**config.mk**
```make
export PLATFORM = asap7
export DESIGN_NAME = uart_byte_receiver
export DESIGN_NICKNAME = d
export VERILOG_FILES = /design/src/rtl/uart_byte_receiver.sv
export SDC_FILE = /design/constraint.sdc
export NUM_CORES = 1
export LEC_CHECK = 0
export ABC_AREA = 1
export BUFFER_PORTS_ARGS = -buffer_cell BUFx4_ASAP7_75t_R
export CORE_MARGIN = 2.5
export CORE_UTILIZATION = 55
export CORNER = TC
export DETAILED_ROUTE_END_ITERATION = 12
export GPL_ROUTABILITY_DRIVEN = 0
export PLACE_DENSITY = 0.75
export SYNTH_ARGS = -nofsm -noshare
export SYNTH_HDL_FRONTEND = slang
export SYNTH_SLANG_ARGS = --single-unit
```
**constraint.sdc**
```tcl
# times in ps, capacitances in fF
create_clock -name clk -period 690 [get_ports clk]
set_input_delay 138 -clock clk [delete_from_list [all_inputs] [get_ports clk]]
set_output_delay 138 -clock clk [all_outputs]
set_load 5 [all_outputs]
```
**src/rtl/uart_byte_receiver.sv**
```systemverilog
// 8N1 UART receiver: synchronizes rxd, oversamples each bit mid-point and
// hands completed bytes to the consumer through a one-entry valid/ready register.
module uart_byte_receiver #(
   parameter int CLK_FREQ   = 50_000_000,
   parameter int BAUD       = 115_200,
   parameter int OVERSAMPLE = 16
) (
   input  logic       clk,
   input  logic       rst,
   input  logic       rxd,
   output logic [7:0] rx_data,
   output logic       rx_valid,
   input  logic       rx_ready,
   output logic       frame_err,
   output logic       overrun,
   output logic       busy
);

   localparam int DIV   = CLK_FREQ / (BAUD * OVERSAMPLE);
   localparam int DIV_W = (DIV > 1) ? $clog2(DIV) : 1;
   localparam int CNT_W = $clog2(OVERSAMPLE);

   localparam logic [DIV_W-1:0] DIV_LAST  = DIV_W'(DIV - 1);
   localparam logic [CNT_W-1:0] HALF_LAST = CNT_W'(OVERSAMPLE / 2 - 1);
   localparam logic [CNT_W-1:0] FULL_LAST = CNT_W'(OVERSAMPLE - 1);

   if (DIV < 1) begin : g_div_check
      $error("uart_byte_receiver: CLK_FREQ/(BAUD*OVERSAMPLE) must be at least 1");
   end

   if ((OVERSAMPLE < 4) || (OVERSAMPLE % 2 != 0)) begin : g_os_check
      $error("uart_byte_receiver: OVERSAMPLE must be even and at least 4");
   end

   typedef enum logic [2:0] {
      S_IDLE,
      S_START,
      S_DATA,
      S_STOP,
      S_WAIT_IDLE
   } state_t;

   state_t           state;
   logic             rxd_meta;
   logic             rx_s;
   logic [DIV_W-1:0] div_cnt;
   logic [CNT_W-1:0] tick_cnt;
   logic [2:0]       bit_idx;
   logic [7:0]       shift;
   logic             tick;

   assign tick = (div_cnt == DIV_LAST);
   assign busy = (state != S_IDLE);

   // Synchronizer, baud tick divider, frame FSM and the holding register share
   // one clocked process so delivery and consumer hand-off resolve in one place.
   always_ff @(posedge clk) begin
      if (rst) begin
         state     <= S_IDLE;
         rxd_meta  <= 1'b1;
         rx_s      <= 1'b1;
         div_cnt   <= '0;
         tick_cnt  <= '0;
         bit_idx   <= '0;
         shift     <= '0;
         rx_data   <= '0;
         rx_valid  <= 1'b0;
         frame_err <= 1'b0;
         overrun   <= 1'b0;
      end else begin
         frame_err <= 1'b0;
         overrun   <= 1'b0;
         rxd_meta  <= rxd;
         rx_s      <= rxd_meta;
         div_cnt   <= tick ? '0 : div_cnt + 1'b1;

         // A delivery later in this block overrides this clear.
         if (rx_valid && rx_ready) begin
            rx_valid <= 1'b0;
         end

         case (state)
            S_IDLE: begin
               if (!rx_s) begin
                  state    <= S_START;
                  tick_cnt <= '0;
                  div_cnt  <= '0;
               end
            end

            S_START: begin
               if (tick) begin
                  if (tick_cnt == HALF_LAST) begin
                     tick_cnt <= '0;
                     bit_idx  <= '0;
                     state    <= rx_s ? S_IDLE : S_DATA;
                  end else begin
                     tick_cnt <= tick_cnt + 1'b1;
                  end
               end
            end

            S_DATA: begin
               if (tick) begin
                  if (tick_cnt == FULL_LAST) begin
                     tick_cnt       <= '0;
                     shift[bit_idx] <= rx_s;
                     bit_idx        <= bit_idx + 1'b1;
                     if (bit_idx == 3'd7) begin
                        state <= S_STOP;
                     end
                  end else begin
                     tick_cnt <= tick_cnt + 1'b1;
                  end
               end
            end

            // Line held low through the stop slot is a framing error; the
            // byte is dropped and we wait for the line to return high.
            S_STOP: begin
               if (tick) begin
                  if (tick_cnt == FULL_LAST) begin
                     tick_cnt <= '0;
                     if (rx_s) begin
                        state <= S_IDLE;
                        if (!rx_valid || rx_ready) begin
                           rx_data  <= shift;
                           rx_valid <= 1'b1;
                        end else begin
                           overrun <= 1'b1;
                        end
                     end else begin
                        frame_err <= 1'b1;
                        state     <= S_WAIT_IDLE;
                     end
                  end else begin
                     tick_cnt <= tick_cnt + 1'b1;
                  end
               end
            end

            S_WAIT_IDLE: begin
               if (rx_s) begin
                  state <= S_IDLE;
               end
            end

            default: begin
               state <= S_IDLE;
            end
         endcase
      end
   end

endmodule

```
======== Word level (Yosys, flattened, before mapping) ========
Index checks and enable logic that the tools add are counted.
storage, ports and cells
  register bits ........................... 36
  latch bits .............................. 0
  RAM bits ................................ 0
  memory bits (read-only) ................. 0
  input bits .............................. 4
  word-level logic and storage cells ...... 91
  memories kept ........................... 0
cells by class
  add/subtract/negate cells ............... 3
  $mul .................................... 0
  divide/modulo/power cells ............... 0
  magnitude comparators ................... 2
  equality and inequality tests ........... 18
  shift-type cells ........................ 0
  mux-type cells .......................... 37
  bitwise gates (word level) .............. 4
  reductions and logical operators ........ 16
operators with widths
  kind                 number
  $mux 3               14
  $mux 4               5
  $ne 2x2->1 const B   9
  $mux 5               3
  $pmux 3 s5           1
  $pmux 4 s3           1
  $reduce_and 5->1     2
  $mux 1               9
  $reduce_and 9->1     1
  $bwmux 8             1
  $eq 3x2->1 const B   2
  $eq 3x3->1 const B   2
  $pmux 3 s2           1
  $reduce_bool 3->1    2
  $add 5x1->5 const B  1
  $eq 5x5->1 const B   1
  $reduce_or 5->1      1
  $add 4x1->4 const B  1
  $eq 4x3->1 const B   1
  $eq 4x4->1 const B   1
  $lt 3x4->1 const B   1
  $not 1->1            4
  $reduce_and 4->1     1
  $reduce_or 4->1      1
  13 further kinds     14

======== Longest topological paths before layout ========
  depth in word-level cells ............... 7
  depth in mapped cells ................... 10
  mapped depth without buffers ............ 9

======== Least setup slack after synthesis ========
No wires, ideal clock.
  path kind ............................... reg2out
  start ................................... reg state[0]
  end ..................................... out busy
  data arrival time ....................... 147.4 ps
  required time ........................... 552.0 ps
  setup slack ............................. 404.6 ps
  stages on the path, launching flop included .. 5
  path through ............................ DFFHQNx1 > BUFx4f > NAND2x2 > NOR2x1 > INVx1
on the way
  word-level cells in the longest chain between the ends .. 1
RTL lines
  item                    RTL line  text
  from (decl)             43        state_t state;
  from (signal assigned)  96        state <= rx_s ? S_IDLE : S_DATA;
  $reduce_bool 3->1       53        assign busy = (state != S_IDLE);
  to (decl)               16        output logic busy
No other way between the ends.

======== Worst setup path after layout ========
  start ................................... reg state[2]
  end ..................................... out busy
Same word-level chain as after synthesis.

==> reports/summary.log <==
qor: finish.final_layout_size_suffix_gt1_share 27.9%
qor: logic_synthesis.number_of_library_cell_types_mapped_by_synthesis 30
qor: clock_tree.clk_root_buffer_cell BUFx2_ASAP7_75t_R
qor: min_path.min-delay-start rxd_meta$_SDFF_PP1_
qor: clock_tree.clock_input_transition_at_the_sequential_cells_of_the_worst_setup_and_hold_paths 31 ps
qor: logic_synthesis.syn_inst 251
qor: grt.first_pass_grt_wire_length 804 µm
qor: routing.route.antenna.remaining_nets 0
qor: finish.fin_nets 266
qor: worst_setup_path.crit_fanout 8
qor: timing.worst-slew-pin-transition 143 ps
qor: clock_tree.tritoncts built
qor: die.die_area 160 µm²
qor: grt.grt_pass1_vias 1817
qor: routing.detailroute.via_count 1892
qor: finish.flow.area_growth_from_synthesis 7.71%
qor: run.cap_viol_max_count 0
qor: routing.m3_length 215 µm
qor: clock_tree.cts_repair_resize_count 0
qor: timing.finalSetupTns 0 ps
qor: timing.min_period_over_period 57.4%
qor: min_path.min_path_type register to register
qor: worst_setup_path.critical_path.startpoint state[2]$_SDFFE_PP0P_
qor: worst_setup_path.startpoint_type register
qor: grt.globalRouteTotalUtil 3.69%
qor: logic_synthesis.yosys.area.top_type_share 32.6%
qor: routing.route.detailed.drc 0
qor: logic_synthesis.synthTopCellsByArea DFFHQNx1_ASAP7_75t_R, NOR2x2_ASAP7_75t_R, AOI21x1_ASAP7_75t_R
qor: routing.dr.first_iter.drc_count 23
qor: clock_tree.post-cts-setup-buffers 0
qor: die.fp.dieW 12.6 µm
qor: logic_synthesis.synth_area_per_cell 0.128 µm²
qor: routing.m2_length 190 µm
qor: grt.grt_max_degree 21
qor: logic_synthesis.share_of_the_yosys_chip_area_belonging_to_registers 32.6%
qor: grt.total_global_routing_overflow 0
qor: finish.leading_cell_type_in_the_layout_fill_and_taps_excluded INVx1_ASAP7_75t_R
qor: worst_setup_path.critical_path.endpoint_type output pin
qor: routing.m4WireLength 36 µm
qor: finish.fillCellCount 292
qor: die.rows 27
qor: routing.drt_pass1_iterations 2
qor: die.design.portCount 16
qor: place.io_buffer_count 15
qor: pwr.p_leak 31.5 nW
qor: clock_tree.htreeDepth 2
qor: logic_synthesis.synth_warnings 1
qor: finish.insertedDiodeCount 0
qor: die.die_y 12.6 µm
qor: routing.postRouteWirelength 452 µm
qor: logic_synthesis.syn_nets 255
qor: worst_setup_path.worstSetupPathType register to output pin
qor: clock_tree.holdBufCountCts 0
qor: logic_synthesis.netlist_area_before_placement 32.2 µm²
qor: timing.fin_crit 396 ps
qor: logic_synthesis.synth_largest_area_cell DFFHQNx1_ASAP7_75t_R
qor: status.outcome finished clean
qor: timing.timing_max_transition_violations_final 0
qor: place.dp.final_hpwl 366 µm
qor: min_path.hold-path-cell-count 1
qor: worst_setup_path.cp_data_arrival_time 258 ps
qor: place.dpl-instance-area 34.0 µm²
qor: die.floorplan.initialDensity 58.4%
qor: die.core 55.1 µm²
qor: clock_tree.clkSinkCount 36
qor: timing.slew-limit-headroom 55.3%
qor: timing.finalSetupViolations 0
qor: timing.clock-skew-final 4.71 ps
qor: worst_setup_path.rr_worst_depth 8
qor: worst_setup_path.timing.critical_path.required 552 ps
qor: routing.vias_per_cell 5.99
qor: clock_tree.clock_latency 51 ps
qor: clock_tree.ctsLongestPathBuffers 2
qor: timing.clock.fmax 2520 MHz
qor: logic_synthesis.postSynthRegisterBits 36
qor: clock_tree.numCtsBuffers 5
qor: pwr.vdd_ir_drop_max 0.964 mV
qor: worst_setup_path.worst_r2r_startpoint tick_cnt[0]$_SDFFE_PP0P_
qor: pwr.power-per-cell-area 3720 mW/mm²
qor: timing.final-hold-violation-count 0
qor: timing.grt_setup_unrepaired false
qor: finish.postLayoutCellArea 34.6 µm²
qor: finish.layout.cells.most_common_list INVx1_ASAP7_75t_R, DFFHQNx1_ASAP7_75t_R, NOR2x1_ASAP7_75t_R
qor: routing.wl_per_cell 1.43 µm
critical path, stage by stage, from the launching register on:
cell,delay [ps]
DFFHQNx1_ASAP7_75t_R,92
NAND2x2_ASAP7_75t_R,38
NOR2x1_ASAP7_75t_R,25
INVx1_ASAP7_75t_R,19
BUFx4_ASAP7_75t_R,33
logic make-up (layout without fill, tap and decap cells):
| logic type | Yosys count | in the layout | share of synthesized area (%) |
|---|---|---|---|
| AO/OA/AOI/OAI | 53 | 53 | 17.5 |
| XOR/XNOR | 7 | 7 | 3.49 |
| buffers and inverters | 56 | 67 | 10.8 |
| flip-flops | 36 | 36 | 32.6 |
| AND/OR/NAND/NOR | 99 | 99 | 35.5 |
registers in the layout, summed over array words and instances (netlist names), 3 cells and up:
name / cells
rx_data: 8
shift: 8
div_cnt: 5
tick_cnt: 4
bit_idx: 3
state: 3
per-layer routing:
| layer | GRT usage, % | up-vias | part of all wire [%] |
|---|---|---|---|
| M5 | 0.977 | 0 | 2.0 |
| M7 | 0 | - | 0 |
| M2 | 8.36 | 1000 | 42 |
| M4 | 1.67 | 13 | 8.0 |
| M3 | 6.90 | 69 | 48 |
| M6 | 0 | 0 | 0 |
| M1 | - | 810 | - |
final timing paths:
| path | endpoint | slack, ps |
|---|---|---|
| worst min-delay path | rx_s$_SDFF_PP1_ | 46 |
| worst min register to register | rx_s$_SDFF_PP1_ | 46 |
| worst max-delay path | busy | 294 |
| worst max register to register | rx_data[5]$_SDFFE_PP0P_ | 384 |
Yosys cell counts (all sizes together):
library cell and instances:
OR3 3, XOR2 5, DFFHQN 36, NAND2 14
AO21 17, BUF 11, AND2 11, OR2 1
AND4 1, INV 45, AND3 4, OR4 8
NOR3 2, XNOR2 2, OA21 3, NAND3 14
NOR2 41, AOI21 20, OAI21 13
through the flow:
stage | utilization, % | instances | hold slack, ps | setup slack [ps] | total power, W
floorplan | - | 251 | 45.7 | 405 | 0.0000952
global placement | 61.7 | 309 | 46.9 | 355 | 0.0000976
detailed placement | 61.7 | 309 | 46.9 | 353 | 0.0000976
CTS | 62.9 | 316 | 46.0 | 293 | 0.000129
global route | 62.9 | 316 | 45.9 | 283 | 0.000133
finish | 62.9 | 316 | 45.5 | 294 | 0.000129
area by class of cell:
type | instances | area, µm² | area share [%]
clock buffer | 7 | 0.642 | 1.85
tap | 54 | 1.57 | 4.55
sequential | 36 | 10.5 | 30.3
timing repair buffer | 15 | 1.53 | 4.42
inverter | 45 | 2.20 | 6.36
multi-input combinational | 159 | 18.2 | 52.5
where the power goes:
part	switching [W]	internal, W
Clock	0.0000190	0.0000149
Combinational	0.0000196	0.00000926
Sequential	0.00000280	0.0000632
Total	0.0000415	0.0000873
Note: power is estimated with default switching activity, not from simulation.
